This run uses the ASAP7 PDK with modified .lib files. The gates' delay, capacitance and power values were changed, so the results differ from those of the original ASAP7. The other PDK files (.lef, .gds, wire RC) are unchanged.

File: src/rtl/pipe_stage_chain.sv
`default_nettype none
// ============================================================================
//  Module   : pipe_stage_chain
//  Purpose  : Elastic pipeline register chain. DEPTH stages of WIDTH-bit
//             payload, each with its own valid bit. Provides valid/ready
//             handshakes at both ends, bubble collapsing, a global stall,
//             a synchronous flush and a registered occupancy count.
//  Ports    : Clk        - rising-edge clock
//             Reset      - asynchronous, active-low reset
//             stall      - freeze all stages, mask both handshakes
//             flush      - clear all valid bits at the next edge
//             in_valid   - upstream beat present
//             in_data    - upstream payload
//             in_ready   - chain accepts a beat this cycle
//             out_valid  - beat present at the chain output
//             out_data   - payload of the last stage (always driven)
//             out_ready  - downstream accepts this cycle
//             count      - number of valid stages
//  Revision : 1.0 - initial release
// ============================================================================
module pipe_stage_chain #(
    parameter int WIDTH      = 32,
    parameter int DEPTH      = 2,
    parameter bit CLEAR_DATA = 1'b0
) (
    input  logic                       Clk,
    input  logic                       Reset,
    input  logic                       stall,
    input  logic                       flush,
    input  logic                       in_valid,
    input  logic [WIDTH-1:0]           in_data,
    output logic                       in_ready,
    output logic                       out_valid,
    output logic [WIDTH-1:0]           out_data,
    input  logic                       out_ready,
    output logic [$clog2(DEPTH+1)-1:0] count
);

    localparam int C_CW = $clog2(DEPTH + 1);

    logic [DEPTH-1:0] r_v;
    logic [WIDTH-1:0] r_d [DEPTH];
    logic [C_CW-1:0]  r_count;

    logic [DEPTH-1:0] w_rdy;
    logic [DEPTH-1:0] w_src_v;
    logic [WIDTH-1:0] w_src_d [DEPTH];
    logic             w_in_xfer;
    logic             w_out_xfer;
    logic [C_CW-1:0]  w_count_nxt;

    // Ready ripples from the output back to the input. An empty stage is
    // always ready, which is what lets upstream beats slide into bubbles
    // even while the downstream consumer is not accepting.
    always_comb begin
        logic l_rdy;
        l_rdy = out_ready;
        w_rdy = '0;
        for (int i = DEPTH - 1; i >= 0; i--) begin
            l_rdy    = !r_v[i] || l_rdy;
            w_rdy[i] = l_rdy;
        end
    end

    // Each stage loads from its upstream neighbour; stage 0 loads from the port.
    always_comb begin
        w_src_v[0] = in_valid;
        w_src_d[0] = in_data;
        for (int i = 1; i < DEPTH; i++) begin
            w_src_v[i] = r_v[i-1];
            w_src_d[i] = r_d[i-1];
        end
    end

    assign in_ready   = w_rdy[0] && !stall && !flush && Reset;
    assign out_valid  = r_v[DEPTH-1] && !stall && !flush;
    assign out_data   = r_d[DEPTH-1];
    assign count      = r_count;

    assign w_in_xfer   = in_valid && in_ready;
    assign w_out_xfer  = out_valid && out_ready;
    assign w_count_nxt = r_count + C_CW'(w_in_xfer) - C_CW'(w_out_xfer);

    always_ff @(posedge Clk or negedge Reset) begin
        if (!Reset) begin
            r_v     <= '0;
            r_count <= '0;
            for (int i = 0; i < DEPTH; i++) begin
                r_d[i] <= '0;
            end
        end else if (flush) begin
            // Flush has priority over stall.
            r_v     <= '0;
            r_count <= '0;
            if (CLEAR_DATA) begin
                for (int i = 0; i < DEPTH; i++) begin
                    r_d[i] <= '0;
                end
            end
        end else if (!stall) begin
            for (int i = 0; i < DEPTH; i++) begin
                if (w_rdy[i]) begin
                    r_v[i] <= w_src_v[i];
                    // Payload only moves with a valid beat so that an empty
                    // stage keeps its last contents.
                    if (w_src_v[i]) begin
                        r_d[i] <= w_src_d[i];
                    end
                end
            end
            r_count <= w_count_nxt;
        end
    end

endmodule
`default_nettype wire

File: config.mk
export PLATFORM = asap7
export DESIGN_NAME = pipe_stage_chain
export DESIGN_NICKNAME = d
export VERILOG_FILES = /design/src/rtl/pipe_stage_chain.sv
export SDC_FILE = /design/constraint.sdc
export NUM_CORES = 1
export LEC_CHECK = 0
export BC_NLDM_LIB_FILES = /design/modified/asap7sc7p5t_AO_RVT_FF_nldm_211120.lib /design/modified/asap7sc7p5t_INVBUF_RVT_FF_nldm_220122.lib /design/modified/asap7sc7p5t_OA_RVT_FF_nldm_211120.lib /design/modified/asap7sc7p5t_SIMPLE_RVT_FF_nldm_211120.lib /design/modified/asap7sc7p5t_SEQ_RVT_FF_nldm_220123.lib
export BUFFER_PORTS_ARGS = -buffer_cell BUFx4_ASAP7_75t_R
export CELL_PAD_IN_SITES_DETAIL_PLACEMENT = 0
export CELL_PAD_IN_SITES_GLOBAL_PLACEMENT = 1
export CORE_ASPECT_RATIO = 0.7
export CORE_MARGIN = 1
export CORE_UTILIZATION = 48
export CORNER = BC
export CTS_CLUSTER_DIAMETER = 8
export CTS_CLUSTER_SIZE = 16
export DETAILED_ROUTE_END_ITERATION = 16
export GPL_ROUTABILITY_DRIVEN = 0
export HOLD_SLACK_MARGIN = 15.0
export PLACE_DENSITY_LB_ADDON = 0.1
export SLEW_MARGIN = 20
export SYNTH_ARGS = -nofsm -noshare
export SYNTH_HDL_FRONTEND = slang
export SYNTH_SLANG_ARGS = --single-unit
File: constraint.sdc
# times in ps, capacitances in fF
create_clock -name Clk -period 450 [get_ports Clk]
set_clock_uncertainty 10 [all_clocks]
set_input_delay 90 -clock Clk [delete_from_list [all_inputs] [get_ports Clk]]
set_output_delay 90 -clock Clk [all_outputs]
set_load 2 [all_outputs]
File: asap7_excerpts/config.mk
# From asap7/config.mk (excerpt)
# A value set with ?= is a default, which the design's own settings replace.
export DONT_USE_CELLS          = *x1p*_ASAP7* *xp*_ASAP7*
export DONT_USE_CELLS          += SDF* ICG*
export IO_PLACER_H             ?= M4
export IO_PLACER_V             ?= M5
export PLACE_DENSITY ?= 0.60
export MIN_ROUTING_LAYER       ?= M2
export MIN_CLK_ROUTING_LAYER   ?= M4
export MAX_ROUTING_LAYER       ?= M7
File: asap7_excerpts/tech.lef
# From asap7/lef/asap7_tech_1x_201209.lef (excerpt)
LAYER M1
  TYPE ROUTING ;
  DIRECTION VERTICAL ;
  PITCH 0.036 ;
  WIDTH 0.018 ;
END M1
LAYER M2
  TYPE ROUTING ;
  DIRECTION HORIZONTAL ;
  WIDTH 0.018 ;
  PITCH 0.045 0.036 ;
END M2
LAYER M3
  TYPE ROUTING ;
  DIRECTION VERTICAL ;
  PITCH 0.036 ;
  WIDTH 0.018 ;
END M3
LAYER M4
  TYPE ROUTING ;
  DIRECTION HORIZONTAL ;
  PITCH 0.048 ;
  WIDTH 0.024 ;
END M4
LAYER M5
  TYPE ROUTING ;
  DIRECTION VERTICAL ;
  PITCH 0.048 ;
  WIDTH 0.024 ;
END M5
LAYER M6
  TYPE ROUTING ;
  DIRECTION HORIZONTAL ;
  PITCH 0.064 ;
  WIDTH 0.032 ;
END M6
LAYER M7
  TYPE ROUTING ;
  DIRECTION VERTICAL ;
  PITCH 0.064 ;
  WIDTH 0.032 ;
  TYPE ROUTING ;
  DIRECTION VERTICAL ;
END M7
# From asap7/lef/asap7sc7p5t_28_R_1x_220121a.lef (excerpt)
SITE asap7sc7p5t
  CLASS CORE ;
  SIZE 0.054 BY 0.270 ;
END asap7sc7p5t
File: asap7_excerpts/setRC.tcl
# From asap7/setRC.tcl (excerpt)
# kohm/um and fF/um, for estimates until the routed wires are extracted.
set_layer_rc -layer M2 -resistance 4.62311E-02 -capacitance 1.84542E-01
set_layer_rc -layer M3 -resistance 3.63251E-02 -capacitance 1.53955E-01
set_layer_rc -layer M4 -resistance 2.03083E-02 -capacitance 1.89434E-01
set_layer_rc -layer M5 -resistance 1.93005E-02 -capacitance 1.71593E-01
set_layer_rc -layer M6 -resistance 1.18619E-02 -capacitance 1.76146E-01
set_layer_rc -layer M7 -resistance 1.25311E-02 -capacitance 1.47030E-01
set_wire_rc -signal -resistance 3.23151E-02 -capacitance 1.73323E-01
set_wire_rc -clock -resistance 5.13971E-02 -capacitance 1.44549E-01
File: asap7_excerpts/modified/cells.lib
/* modified .lib (not the original values) */
/* An excerpt, not the whole library; the values are the modified ones that the flow read. It holds,
   for a selection of cell families, the type with the most instances after synthesis of run 1. Some
   cells of the worst setup path after synthesis of run 1 are included. Some of that path's arcs
   have their delay table, with only the index points near the path's slews and loads. Of an arc's
   conditions, only those that set its delay on the path are kept. The other tables are samples, cut
   to their first index points. All files have the units and conditions of the first. Other cells,
   attributes and tables are omitted. */
/* /design/modified/asap7sc7p5t_AO_RVT_FF_nldm_211120.lib (modified) */
library (asap7sc7p5t_AO_RVT_FF_nldm_211120) {
  delay_model : table_lookup;
  capacitive_load_unit (1,ff);
  leakage_power_unit : "1pW";
  time_unit : "1ps";
  voltage_unit : "1V";
  nom_voltage : 0.77;
  lu_table_template (delay_template_7x7_x1) {
    variable_1 : input_net_transition;
    variable_2 : total_output_net_capacitance;
  }
  power_lut_template (power_template_7x7_x1) {
    variable_1 : input_transition_time;
    variable_2 : total_output_net_capacitance;
  }
  cell (AO21x1_ASAP7_75t_R) {
    area : 0.08748;
    leakage_power () {
      value : 56.5904;
    }
    pin (Y) {
      direction : output;
      function : "(A1 * A2) + (B)";
      timing () {
        related_pin : "B";
        timing_sense : positive_unate;
        timing_type : combinational;
        when : "(!A1 * A2)";
        cell_rise (delay_template_7x7_x1) {
          index_1 ("10, 20, 40");
          index_2 ("0.72, 1.44, 2.88");
          values ( \
            "14.4348, 17.0048, 21.7997", \
            "17.023, 19.6463, 24.4889", \
            "20.4898, 23.1245, 27.9564" \
          );
        }
      }
      internal_power () {
        related_pin : "B";
        when : "(!A1 * !A2)";
        rise_power (power_template_7x7_x1) {
          index_1 ("5, 10");
          index_2 ("0.72, 1.44");
          values ( \
            "0.161932, 0.16955", \
            "0.154157, 0.160425" \
          );
        }
      }
    }
    pin (A1) {
      direction : input;
      capacitance : 0.644808;
    }
    pin (A2) {
      direction : input;
      capacitance : 0.65954;
    }
    pin (B) {
      direction : input;
      capacitance : 0.659842;
    }
  }
}
/* /design/modified/asap7sc7p5t_INVBUF_RVT_FF_nldm_220122.lib (modified) */
library (asap7sc7p5t_INVBUF_RVT_FF_nldm_211120) {
  lu_table_template (delay_template_7x7_x1) {
    variable_1 : input_net_transition;
    variable_2 : total_output_net_capacitance;
  }
  cell (BUFx2_ASAP7_75t_R) {
    area : 0.0729;
    leakage_power () {
      value : 71.3225;
    }
    pin (Y) {
      direction : output;
      function : "A";
    }
    pin (A) {
      direction : input;
      capacitance : 0.779007;
    }
  }
  cell (BUFx6f_ASAP7_75t_R) {
    area : 0.1458;
    pin (Y) {
      direction : output;
      function : "A";
      timing () {
        related_pin : "A";
        timing_sense : positive_unate;
        timing_type : combinational;
        cell_fall (delay_template_7x7_x1) {
          index_1 ("10, 20, 40");
          index_2 ("5.76, 11.52, 23.04, 46.08");
          values ( \
            "22.7758, 26.9724, 34.3476, 48.3983", \
            "27.4887, 31.6084, 38.9795, 53.0675", \
            "34.3368, 38.6475, 46.1776, 60.3148" \
          );
        }
      }
    }
    pin (A) {
      direction : input;
      capacitance : 1.79977;
    }
  }
  cell (INVx1_ASAP7_75t_R) {
    area : 0.04374;
    leakage_power () {
      value : 24.4622;
    }
    pin (Y) {
      direction : output;
      function : "!A";
      timing () {
        related_pin : "A";
        timing_sense : negative_unate;
        timing_type : combinational;
        cell_rise (delay_template_7x7_x1) {
          index_1 ("5, 10");
          index_2 ("0.72, 1.44");
          values ( \
            "6.07471, 8.38454", \
            "7.80342, 10.3514" \
          );
        }
      }
    }
    pin (A) {
      direction : input;
      capacitance : 1.0119;
    }
  }
}
/* /design/modified/asap7sc7p5t_OA_RVT_FF_nldm_211120.lib (modified) */
library (asap7sc7p5t_OA_RVT_FF_nldm_211120) {
  lu_table_template (delay_template_7x7_x1) {
    variable_1 : input_net_transition;
    variable_2 : total_output_net_capacitance;
  }
  power_lut_template (power_template_7x7_x1) {
    variable_1 : input_transition_time;
    variable_2 : total_output_net_capacitance;
  }
  cell (OA21x2_ASAP7_75t_R) {
    area : 0.10206;
    leakage_power () {
      value : 126.681;
    }
    pin (Y) {
      direction : output;
      function : "(A1 * B) + (A2 * B)";
      timing () {
        related_pin : "A1";
        timing_sense : positive_unate;
        timing_type : combinational;
        cell_rise (delay_template_7x7_x1) {
          index_1 ("5, 10");
          index_2 ("1.44, 2.88, 5.76");
          values ( \
            "23.1967, 26.95, 33.3788", \
            "25.3643, 29.1183, 35.5422" \
          );
        }
      }
      internal_power () {
        related_pin : "B";
        when : "(!A1 * A2)";
        rise_power (power_template_7x7_x1) {
          index_1 ("5, 10, 20");
          index_2 ("1.44, 2.88, 5.76");
          values ( \
            "0.232155, 0.242899, 0.254871", \
            "0.225847, 0.235877, 0.248486", \
            "0.220761, 0.227939, 0.232361" \
          );
        }
      }
    }
    pin (A1) {
      direction : input;
      capacitance : 0.717294;
    }
    pin (A2) {
      direction : input;
      capacitance : 0.752248;
    }
    pin (B) {
      direction : input;
      capacitance : 0.738132;
    }
  }
}
/* /design/modified/asap7sc7p5t_SIMPLE_RVT_FF_nldm_211120.lib (modified) */
library (asap7sc7p5t_SIMPLE_RVT_FF_nldm_250407) {
  lu_table_template (delay_template_7x7) {
    variable_1 : input_net_transition;
    variable_2 : total_output_net_capacitance;
  }
  cell (AND3x1_ASAP7_75t_R) {
    area : 0.08748;
    cell_leakage_power : 63.1927;
    leakage_power () {
      value : 63.1927;
    }
    pin (Y) {
      direction : output;
      function : "(A * B * C)";
      timing () {
        related_pin : "C";
        timing_sense : positive_unate;
        timing_type : combinational;
        cell_fall (delay_template_7x7) {
          index_1 ("10, 20");
          index_2 ("1.44, 2.88");
          values ( \
            "23.6343, 29.189", \
            "28.1939, 33.798" \
          );
        }
      }
    }
    pin (A) {
      direction : input;
      capacitance : 0.783986;
    }
    pin (B) {
      direction : input;
      capacitance : 0.734936;
    }
    pin (C) {
      direction : input;
      capacitance : 0.7745;
    }
  }
  cell (NAND2x1_ASAP7_75t_R) {
    area : 0.08748;
    cell_leakage_power : 46.0044;
    leakage_power () {
      value : 46.0044;
    }
    pin (Y) {
      direction : output;
      function : "(!A) + (!B)";
      timing () {
        related_pin : "A";
        timing_sense : negative_unate;
        timing_type : combinational;
        cell_rise (delay_template_7x7) {
          index_1 ("5, 10, 20");
          index_2 ("0.72, 1.44");
          values ( \
            "10.3916, 13.0746", \
            "12.5879, 15.287", \
            "16.4744, 19.6858" \
          );
        }
      }
    }
    pin (A) {
      direction : input;
      capacitance : 1.40267;
    }
    pin (B) {
      direction : input;
      capacitance : 1.40471;
    }
  }
  cell (NOR2x1_ASAP7_75t_R) {
    area : 0.08748;
    cell_leakage_power : 29.8174;
    leakage_power () {
      value : 29.8174;
    }
    pin (Y) {
      direction : output;
      function : "(!A * !B)";
      timing () {
        related_pin : "B";
        timing_sense : negative_unate;
        timing_type : combinational;
        cell_rise (delay_template_7x7) {
          index_1 ("20, 40");
          index_2 ("0.72, 1.44, 2.88");
          values ( \
            "9.20994, 12.0215, 16.5321", \
            "11.6023, 15.2569, 21.1465" \
          );
        }
      }
    }
    pin (A) {
      direction : input;
      capacitance : 1.60148;
    }
    pin (B) {
      direction : input;
      capacitance : 1.62316;
    }
  }
  cell (OR3x2_ASAP7_75t_R) {
    area : 0.10206;
    cell_leakage_power : 100.83;
    leakage_power () {
      value : 100.83;
    }
    pin (Y) {
      direction : output;
      function : "(A) + (B) + (C)";
      timing () {
        related_pin : "A";
        timing_sense : positive_unate;
        timing_type : combinational;
        cell_fall (delay_template_7x7) {
          index_1 ("20, 40, 80, 160");
          index_2 ("1.44, 2.88, 5.76");
          values ( \
            "38.0657, 42.1912, 48.896", \
            "45.8454, 50.0493, 56.7753", \
            "57.1983, 61.4613, 68.4075", \
            "74.0558, 78.6186, 85.8079" \
          );
        }
      }
    }
    pin (A) {
      direction : input;
      capacitance : 0.844397;
    }
    pin (B) {
      direction : input;
      capacitance : 0.790943;
    }
    pin (C) {
      direction : input;
      capacitance : 0.829996;
    }
  }
  cell (TIEHIx1_ASAP7_75t_R) {
    area : 0.04374;
    cell_leakage_power : 1.06376;
    leakage_power () {
      value : 1.06376;
    }
    pin (H) {
      direction : output;
      function : "1";
    }
  }
  cell (XNOR2x1_ASAP7_75t_R) {
    area : 0.17496;
    cell_leakage_power : 116.498;
    leakage_power () {
      value : 116.498;
    }
    pin (Y) {
      direction : output;
      function : "(A * B) + (!A * !B)";
      timing () {
        related_pin : "A";
        timing_sense : non_unate;
        timing_type : combinational;
        cell_rise (delay_template_7x7) {
          index_1 ("5, 10");
          index_2 ("0.72, 1.44");
          values ( \
            "11.5649, 14.6551", \
            "14.0112, 17.0432" \
          );
        }
      }
    }
    pin (A) {
      direction : input;
      capacitance : 1.71484;
    }
    pin (B) {
      direction : input;
      capacitance : 1.73322;
    }
  }
}
/* /design/modified/asap7sc7p5t_SEQ_RVT_FF_nldm_220123.lib (modified) */
library (asap7sc7p5t_SEQ_RVT_FF_nldm_220123) {
  lu_table_template (delay_template_7x7) {
    variable_1 : input_net_transition;
    variable_2 : total_output_net_capacitance;
  }
  power_lut_template (passive_power_template_7x1) {
    variable_1 : input_transition_time;
  }
  cell (DFFASRHQNx1_ASAP7_75t_R) {
    area : 0.37908;
    leakage_power () {
      value : 245.966;
    }
    pin (QN) {
      direction : output;
      function : "IQN";
      timing () {
        related_pin : "CLK";
        timing_sense : non_unate;
        timing_type : rising_edge;
        cell_fall (delay_template_7x7) {
          index_1 ("5, 10, 20");
          index_2 ("1.44, 2.88, 5.76, 11.52");
          values ( \
            "57.4258, 66.3944, 80.0737, 102.134", \
            "59.6086, 68.5782, 82.2534, 104.313", \
            "63.5789, 72.5607, 86.2366, 108.293" \
          );
        }
      }
    }
    pin (CLK) {
      direction : input;
      capacitance : 0.593719;
      internal_power () {
        when : "(!D * !RESETN * !SETN * !QN)";
        rise_power (passive_power_template_7x1) {
          index_1 ("5, 10");
          values ( \
            "0.35457, 0.34944" \
          );
        }
      }
    }
    pin (D) {
      direction : input;
      capacitance : 0.735646;
    }
    pin (RESETN) {
      direction : input;
      capacitance : 0.947433;
    }
    pin (SETN) {
      direction : input;
      capacitance : 1.37406;
    }
    ff (IQN,IQNN) {
      clear : "!SETN";
      clocked_on : "CLK";
      next_state : "!D";
      preset : "!RESETN";
    }
  }
}
The following results are with the modified .lib, not the original.
# The excerpt's cells in the synthesized netlist of run 1

Cells by type:

| cell type                     | count | area of all instances (um^2) |
|---|---|---|
| DFFASRHQNx1                   | 68    | 25.777 |
| INVx1                         | 39    | 1.706 |
| AO21x1                        | 36    | 3.149 |
| OA21x2                        | 35    | 3.572 |
| NOR2x1                        | 34    | 2.974 |
| NAND2x1                       | 33    | 2.887 |
| BUFx2                         | 32    | 2.333 |
| BUFx6f                        | 4     | 0.583 |
| AND3x1                        | 3     | 0.262 |
| OR3x2                         | 2     | 0.204 |
| XNOR2x1                       | 1     | 0.175 |
| TIEHIx1                       | 1     | 0.044 |
| types not in the excerpt (10) | 19    | 2.668 |
| all cells                     | 307   | 46.335 |

# Slew, load and delay along the worst setup path after synthesis of run 1

No wires, ideal clock.

Path type: reg2reg
Clock arrival at the launching flip-flop: 0.0 ps

Arcs:

| cell type   | arc     | transitions | input transition (ps) | output load (fF) | cell delay (ps) | arrival at the output (ps) |
|---|---|---|---|---|---|---|
| DFFASRHQNx1 | CLK->QN | rise->fall  | 0.0                   | 5.59             | 77.1            | 77.1 |
| OR3x2       | A->Y    | fall->fall  | 56.3                  | 2.26             | 52.9            | 130.0 |
| AND3x1      | C->Y    | fall->fall  | 19.0                  | 1.79             | 29.1            | 159.1 |
| BUFx6f      | A->Y    | fall->fall  | 17.8                  | 14.67            | 32.6            | 191.7 |
| BUFx6f      | A->Y    | fall->fall  | 24.4                  | 16.20            | 36.2            | 227.9 |
| NOR2x1      | B->Y    | fall->rise  | 26.7                  | 0.65             | 9.7             | 237.6 |
| AO21x1      | B->Y    | rise->rise  | 12.6                  | 0.74             | 15.2            | 252.8 |

Data arrival time: 252.8 ps
Required time: 418.7 ps
Slack: 166.0 ps

The following results are with the modified .lib, not the original.
==> impl_metrics.ini, run 1 <==
[floorplanning]
core_area_um2 = 94.48
die_height_um = 10.22
die_w_um = 13.74
start_util_pct = 49.04
die-area_um2 = 140.5
rows = 30
io_pins = 74

[clocking]
post-cts-setup-buffers = 0
clk_latency_ps = 76
clk_pin_slew_worst_paths_ps = 26
cts_buffers = 9
htreeDepth = 3
cts_sinks = 68
clk_path_buf_depth = 2
tritoncts = done
ctsRootBufferMaster = BUFx4
cts_resized = 0
ctsHoldBuffers = 0

[power]
leakage_nw = 25.36
p_int_mw = 0.4961
p_sw_share_pct = 30.72
p_seq_share_pct = 44.8
pwr_density_cell_nw_per_um2 = 12660
power_switching_mw = 0.2200
pwr-share-comb_pct = 31.1
peakVddDrop_mv = 3.041
power.share.clock_pct = 24.1

[yosys]
yosys_warnings = 1
synth-seq-area-share_pct = 55.63
synthCells = 307
syn_area_um2 = 46.34
ys_async_sr_fraction_pct = 100.0
synth_area_per_cell_um2 = 0.1509
synth_cell_types = 22
ys_seq_elements = 68
synthFlopType = DFFASRHQNx1

[cells_and_area]
layoutNonFillerInstCount = 482
fin_area_um2 = 56.56
drive_gt1_share_pct = 32.70
fillers = 536
nets = 456
finish.utilization_pct = 59.86
insertedDiodeCount = 0
synthToLayoutAreaGrowth_pct = 22.06

[global_route]
grt_pass1_wl_um = 1165
grt-ovfl-total = 0
grt_use_total_pct = 6.571
gr-usage-m3_pct = 11.64
grt_pass1_vias = 2626
grt_max_degree = 35
use_m2_pct = 14.38
top_usage_layer = M2
use_m4_pct = 3.620

[detailed_routing]
wl_m3_um = 303
ant_nets = 0
drt_drc_violations_left = 0
wl_m2_um = 277
avgRoutedWirePerCell_um = 1.432
num_vias = 2724
drt-initial-drc-count = 40
dr.pass1.iters = 3
wirelength_um = 690
route.m4.wl_um = 65
via_per_inst = 5.651

[setup_path]
critPathRequiredTime_ps = 350
crit_path_start_kind = flop
path_class = flop to output pin
critPathMaxFanout = 6
arrival_ps = 281
worst-r2r-setup-slack_ps = 114
cp-end-kind = output pin

[sta]
finalSetupViolations = 0
hold_violations = 0
maxSlewViolCount = 0
fmax_mhz = 2623
fin_crit_sh_pct = 84.72
period_needed_ps = 381.2
rsz0062_at_grt = no
tightestPinTransition_ps = 140.6
tns_ps = 0
slew_headroom_pct = 56.07
hold_ws_ps = 22.22

[worst_hold_path]
hold_path.class = input pin to flop

[run_status]
outcome = finished, final reports clean

[placed_design]
placed_area_um2 = 54.85
io_buffers = 73
hpwl_um = 507.5
dp_cells = 467

[job]
drv_cap = 0
-- stage by stage --
stage	worst slack, ps	power, mW
after global routing	59.45	0.7383
after global placement	90.48	0.5507
after CTS	66.17	0.7219
final	68.76	0.7161
after floorplan	166.0	0.4994
after detailed placement	85.58	0.5517
-- Yosys cell counts, types with 2 or more instances --
library cell / number / share of area [%]
AND2x2: 2 / 0.38
NAND2x1: 33 / 6.2
AND3x1: 3 / 0.57
BUFx12f: 4 / 2.3
NOR2x1: 34 / 6.4
BUFx3: 6 / 1.1
AO21x1: 36 / 6.8
INVx1: 39 / 3.7
BUFx6f: 4 / 1.3
OA21x2: 35 / 7.7
DFFASRHQNx1: 68 / 56
OR3x2: 2 / 0.44
BUFx2: 32 / 5.0
-- kinds of logic after synthesis --
family                 share of synthesized area [%]
buffers and inverters                          13.37
flip-flops                                     55.63
AND/OR/NAND/NOR                                15.14
AO/OA/AOI/OAI                                  15.01
other                                        0.09440
XOR/XNOR                                      0.7552
-- state kept, by name (all words and copies together), names as in the netlist --
| name | count |
|---|---|
| r_d | 32 |
| r_v | 2 |
| count | 2 |
| out_data | 32 |
-- path summary, 6_finish.rpt --
path / startpoint / depth (start not counted) / to
worst max-delay path: r_v[1]$_DFFE_PN0P_ / 3 / in_ready
worst min-delay path: flush / 2 / count[1]$_DFFE_PN0P_
worst max register to register: r_v[1]$_DFFE_PN0P_ / 5 / r_d[41]$_DFFE_PN0P_
worst min register to register: r_d[53]$_DFFE_PN0P_ / 2 / out_data[21]$_DFFE_PN0P_
max in group asynchronous: Reset / 2 / out_data[15]$_DFFE_PN0P_
min in group asynchronous: Reset / 2 / count[0]$_DFFE_PN0P_
-- layer usage --
metal	up-vias	share of wire, %
M3	127	44
M2	1476	40
M4	50	9.4
M7	-	0
M5	0	6.4
M6	0	0
M1	1071	-
-- final cells by class --
class                           count  area (µm²)  share of cell area (%)
Tap cell                           60       1.750                   3.094
Inverter                           39       1.706                   3.016
Tie cell                           68       2.974                   5.259
Clock buffer                       15       1.706                   3.016
Sequential cell                    68       25.78                   45.58
Timing Repair Buffer               79       8.209                   14.51
Multi-Input combinational cell    153       14.43                   25.52
-- power groups by stage --
| stage | registers (mW) | clock network (mW) | logic, mW |
|---|---|---|---|
| final | 0.321 | 0.173 | 0.223 |
| after global routing | 0.323 | 0.181 | 0.234 |
| after CTS | 0.321 | 0.176 | 0.225 |
| after detailed placement | 0.328 | 0 | 0.224 |
| after global placement | 0.327 | 0 | 0.223 |
| after floorplan | 0.325 | 0 | 0.174 |
-- cells in the final DEF, fill, tap and decap left out, drive strengths merged --
cell type	n
OR3	2
INV	39
AND2	2
XNOR2	1
OA211	1
AND3	3
NAND2	33
NAND3	1
NOR2	35
AOI21	1
TIEHI	68
OA21	35
XOR2	1
DFFASRHQN	68
BUF	94
AO21	36
OR2	1
AND4	1
-- worst max-delay path, cell delays in order (launching register included) --
cell and delay, ps:
DFFASRHQNx1 90, OR3x2 57, AND3x1 26, BUFx4 31
Note: power is estimated with default switching activity, not from simulation.
==> run 2: changes to the inputs <==
- CORE_UTILIZATION: 48 -> 44
- clock period: 450 -> 370 ps (I/O delays scaled with it)
The following results are with the modified .lib, not the original.
==> run 2 against run 1 <==
  * Via count is 7.5% higher
  * Clock power is 12% higher
  * Critical path depth stayed put
  * Sequential share of layout area is 1.9 points lower
  * Final area is 4.4% higher
  * Combinational power is 26% higher
  * Sequential power is 21% higher
  * Global-route usage is 0.11 points higher
  * Critical endpoint unchanged
  * Non-clock buffer count is 35 higher
  * Final cell count is 7.7% higher
==> impl_metrics.ini, run 2 (synthesis results as in run 1) <==
[run_status]
outcome = finished, final reports clean

[detailed_routing]
num_vias = 2927
avgRoutedWirePerCell_um = 1.491
dr.pass1.iters = 3
drt-initial-drc-count = 57
wirelength_um = 774
ant_nets = 0
via_per_inst = 5.640
drt_drc_violations_left = 0

[floorplanning]
io_pins = 74
die-area_um2 = 151.0
rows = 31
die_w_um = 14.27
start_util_pct = 45.36
die_height_um = 10.59
core_area_um2 = 102.1

[global_route]
grt-ovfl-total = 0
grt_pass1_wl_um = 1299
grt_max_degree = 69
grt_pass1_vias = 2815
grt_use_total_pct = 6.679

[job]
drv_cap = 0

[clocking]
ctsRootBufferMaster = BUFx4
cts_buffers = 9
cts_resized = 0
clk_pin_slew_worst_paths_ps = 27
clk_path_buf_depth = 2
htreeDepth = 3
tritoncts = done
post-cts-setup-buffers = 0
clk_latency_ps = 77
cts_sinks = 68

[cells_and_area]
fillers = 566
final_common_cell = BUFx4
layoutNonFillerInstCount = 519
nets = 491
insertedDiodeCount = 0
multiInputGateArea_um2 = 14.43
fin_area_um2 = 59.02
seq_area_um2 = 25.78
synthToLayoutAreaGrowth_pct = 27.38
drive_gt1_share_pct = 37.86
final_cell_mix = BUFx4 (82), DFFASRHQNx1 (68), TIEHIx1 (68), INVx1 (39), AO21x1 (36)

[sta]
hold_ws_ps = 24.52
finalWorstSetupSlack_ps = 25.33
period_needed_ps = 344.7
fin_crit_sh_pct = 93.16
finalSetupViolations = 0
tightestPinTransition_ps = 159.1
tns_ps = 0
slew_headroom_pct = 50.28
fmax_mhz = 2901
rsz0062_at_grt = no
hold_violations = 0
maxSlewViolCount = 0

[setup_path]
path_class = flop to output pin
crit_path_start = r_v[0]$_DFFE_PN0P_
reg2reg_from = r_v[0]$_DFFE_PN0P_
arrival_ps = 261
cp-end-kind = output pin
crit_path_start_kind = flop
critPathRequiredTime_ps = 286
critPathMaxFanout = 3

[placed_design]
dp_cells = 471
hpwl_um = 549.2
pre_cts_slack_ps = 47.78
io_buffers = 73
placed_area_um2 = 55.14

[power]
leakage_nw = 26.59
pwr_density_cell_nw_per_um2 = 14630
peakVddDrop_mv = 2.944

[worst_hold_path]
min_from = flush
hold_path.class = input pin to flop
## run 2: cell count changes in the layout (fill, tap and decap cells not counted)
| cell | previous run | this run |
|---|---|---|
| BUFx2 | 2 | 34 |
| BUFx3 | 2 | 3 |
| BUFx6f | 6 | 7 |
| BUFx8 | 2 | 0 |
| INVx2 | 0 | 2 |
| INVx3 | 0 | 1 |
## run 2: path summary, 6_finish.rpt
path                                            endpoint  slack (ps)  cells after the start
worst max-delay path                            in_ready          25                      3
worst min-delay path                count[1]$_DFFE_PN0P_          25                      3
worst max register to register       r_d[48]$_DFFE_PN0P_          69                      5
worst min register to register  out_data[21]$_DFFE_PN0P_          64                      2
max in group asynchronous        out_data[5]$_DFFE_PN0P_         272                      2
min in group asynchronous       out_data[24]$_DFFE_PN0P_          26                      2
## run 2: layout make-up
type | instances | share of cell area (%)
Clock inverter | 3 | 0.3211
Sequential cell | 68 | 43.68
Tap cell | 62 | 3.063
Timing Repair Buffer | 114 | 18.38
Multi-Input combinational cell | 153 | 24.46
Inverter | 39 | 2.890
Tie cell | 68 | 5.040
Clock buffer | 12 | 2.174
## run 2: power breakdown
group	internal (mW)	leakage, nW	switching (mW)	total, mW
Clock	0.0810	0.897	0.112	0.193
Sequential	0.345	10.2	0.0454	0.390
Combinational	0.160	15.5	0.120	0.280
Total	0.586	26.6	0.277	0.863
## run 2: stage by stage
step / util [%] / power (mW)
2_1_floorplan: - / 0.6074
3_3_place_gp: 53.98 / 0.6712
3_5_place_dp: 53.98 / 0.6729
4_1_cts: 57.78 / 0.8718
5_1_grt: 57.78 / 0.8935
6_report: 57.78 / 0.8633
## run 2: metal layers
layer	wire length (µm)	track usage [%]	up-vias
M2	314	15.02	1590
M4	72	3.057	48
M3	351	12.26	150
M7	0	0	-
M6	0	0	0
M1	-	-	1139
M5	35	2.643	0
## run 2: worst max-delay path: stages (launching register included)
cell	delay (ps)
DFFASRHQNx1	75
OR3x2	49
AND3x1	27
BUFx4	32
## run 2: repair_timing
action,CTS,global route
hold buffers,33,0
endpoints found under the hold margin,34,0
endpoints found under the setup margin,0,0
==> run 3: changes to the inputs <==
- RECOVER_POWER: not set -> 100
The following results are with the modified .lib, not the original.
==> run 3 against run 2 <==
  * The flow now finishes with violations (max-slew violations)
  * Routed wire length is 0.13% higher
  * Fmax shrank 1.4%
  * Final area down 0.69%
  * Non-clock buffer count is the same
  * Critical path depth up 1
  * Sequential power is essentially flat
  * Final cell count unchanged
==> impl_metrics.ini, run 3 (synthesis results as in run 1) <==
[sta]
hold_violations = 0
fin_crit_sh_pct = 94.44
maxSlewViolCount = 69
fmax_mhz = 2862
period_needed_ps = 349.4
tns_ps = 0
tightestPinTransition_ps = 399.8
rsz0062_at_grt = no
slew_headroom_pct = -24.94
finalSetupViolations = 0
finalWorstSetupSlack_ps = 20.56

[clocking]
htreeDepth = 3
clk_path_buf_depth = 2
post-cts-setup-buffers = 0
cts_buffers = 9
cts_resized = 0
cts_sinks = 68
tritoncts = done
ctsRootBufferMaster = BUFx4
clk_pin_slew_worst_paths_ps = 27
clk_latency_ps = 77

[cells_and_area]
fillers = 575
synthToLayoutAreaGrowth_pct = 26.50
final_common_cell = BUFx4
drive_gt1_share_pct = 37.64
nets = 491
final_cell_mix = BUFx4 (82), DFFASRHQNx1 (68), TIEHIx1 (68), BUFx2 (41), INVx1 (39)
insertedDiodeCount = 0

[run_status]
outcome = finished, violations left
violations = max-slew violations

[job]
drv_cap = 0

[detailed_routing]
num_vias = 2927
dr.pass1.iters = 3
wl_m3_um = 351
wirelength_um = 775
highest_layer = M5
route.m4.wl_um = 70
drt_drc_violations_left = 0
avgRoutedWirePerCell_um = 1.493
drt-initial-drc-count = 53
wl_m2_um = 317
via_per_inst = 5.640
ant_nets = 0

[power]
peakVddDrop_mv = 3.173
power.share.clock_pct = 22.3
p_sw_share_pct = 32.05
leakage_nw = 26.06
power_switching_mw = 0.2768
pwr-share-comb_pct = 32.3
p_seq_share_pct = 45.4
pwr_density_cell_nw_per_um2 = 14730
p_int_mw = 0.5867

[global_route]
grt_max_degree = 69
grt_pass1_wl_um = 1299
grt_use_total_pct = 6.679
grt-ovfl-total = 0
grt_pass1_vias = 2815

[setup_path]
path_cells = BUFx2, OR3x2, INVx1, BUFx4
slowest_delay_ps = 70
crit_path_start_kind = flop
cp-end-kind = output pin
path_class = flop to output pin
worst-r2r-cell-count = 5
critPathRequiredTime_ps = 286
worst-r2r-setup-slack_ps = 38
critPathMaxFanout = 5
cp_slowest_cell = DFFASRHQNx1
arrival_ps = 265

[floorplanning]
io_pins = 74
rows = 31
die_w_um = 14.27
die_height_um = 10.59
die-area_um2 = 151.0
core_area_um2 = 102.1
start_util_pct = 45.36

[placed_design]
pre_cts_slack_ps = 47.78
hpwl_um = 549.2
io_buffers = 73

[worst_hold_path]
holdPathStages = 3
hold_path.class = input pin to flop
==> run 3: cell types whose count changed in the layout (fill, tap and decap cells not counted) <==
cell	previous run	this run
AND4x1	0	1
AND4x2	1	0
BUFx2	34	41
BUFx3	3	1
BUFx6f	7	2
==> run 3: path summary, 6_finish.rpt <==
path | start | end
min in group asynchronous | Reset | out_data[21]$_DFFE_PN0P_
worst min register to register | r_d[53]$_DFFE_PN0P_ | out_data[21]$_DFFE_PN0P_
worst max-delay path | r_v[1]$_DFFE_PN0P_ | out_valid
worst max register to register | r_v[0]$_DFFE_PN0P_ | r_d[48]$_DFFE_PN0P_
worst min-delay path | flush | count[1]$_DFFE_PN0P_
max in group asynchronous | Reset | out_data[5]$_DFFE_PN0P_
==> run 3: stage by stage <==
| step | instance area (µm²) | hold WS [ps] | power (mW) | std cells | util [%] |
|---|---|---|---|---|---|
| after floorplan | 49.27 | 40.00 | 0.6074 | 374 | - |
| after global routing | 58.61 | 22.00 | 0.8938 | 519 | 57.38 |
| after CTS | 59.02 | 21.49 | 0.8718 | 519 | 57.78 |
| after detailed placement | 55.14 | 65.16 | 0.6729 | 471 | 53.98 |
| after global placement | 55.14 | 64.99 | 0.6712 | 471 | 53.98 |
| final | 58.61 | 24.59 | 0.8635 | 519 | 57.38 |
==> run 3: area by class of cell <==
type,count,area [µm²],share of cell area [%]
Multi-Input combinational cell,153,14.42,24.60
Sequential cell,68,25.78,43.98
Clock inverter,3,0.1895,0.3234
Inverter,39,1.706,2.910
Clock buffer,12,1.283,2.189
Tap cell,62,1.808,3.085
Tie cell,68,2.974,5.075
Timing Repair Buffer,114,10.45,17.84
==> run 3: critical path, delay by kind of cell (launching register included) <==
family,cells,cell delay (ps)
buffers and inverters,3,79
flip-flops,1,70
AND/OR/NAND/NOR,1,40
==> run 3: repair_timing <==
action | 4_1_cts | 5_1_grt
hold buffers | 33 | 0
endpoints found under the setup margin | 0 | 0
endpoints found under the hold margin | 34 | 0
==> run 3: power by group through the flow <==
stage               Combinational, mW  Clock, mW  Sequential (mW)
finish                          0.279      0.193            0.392
global route                    0.293      0.206            0.396
CTS                             0.283      0.198            0.391
detailed placement              0.274          0            0.399
global placement                0.273          0            0.398
floorplan                       0.212          0            0.396
==> run 3: layer usage <==
| metal | track usage, % | up-vias |
|---|---|---|
| M2 | 15.02 | 1592 |
| M4 | 3.057 | 48 |
| M5 | 2.643 | 0 |
| M1 | - | 1139 |
| M6 | 0 | 0 |
| M7 | 0 | - |
| M3 | 12.26 | 148 |
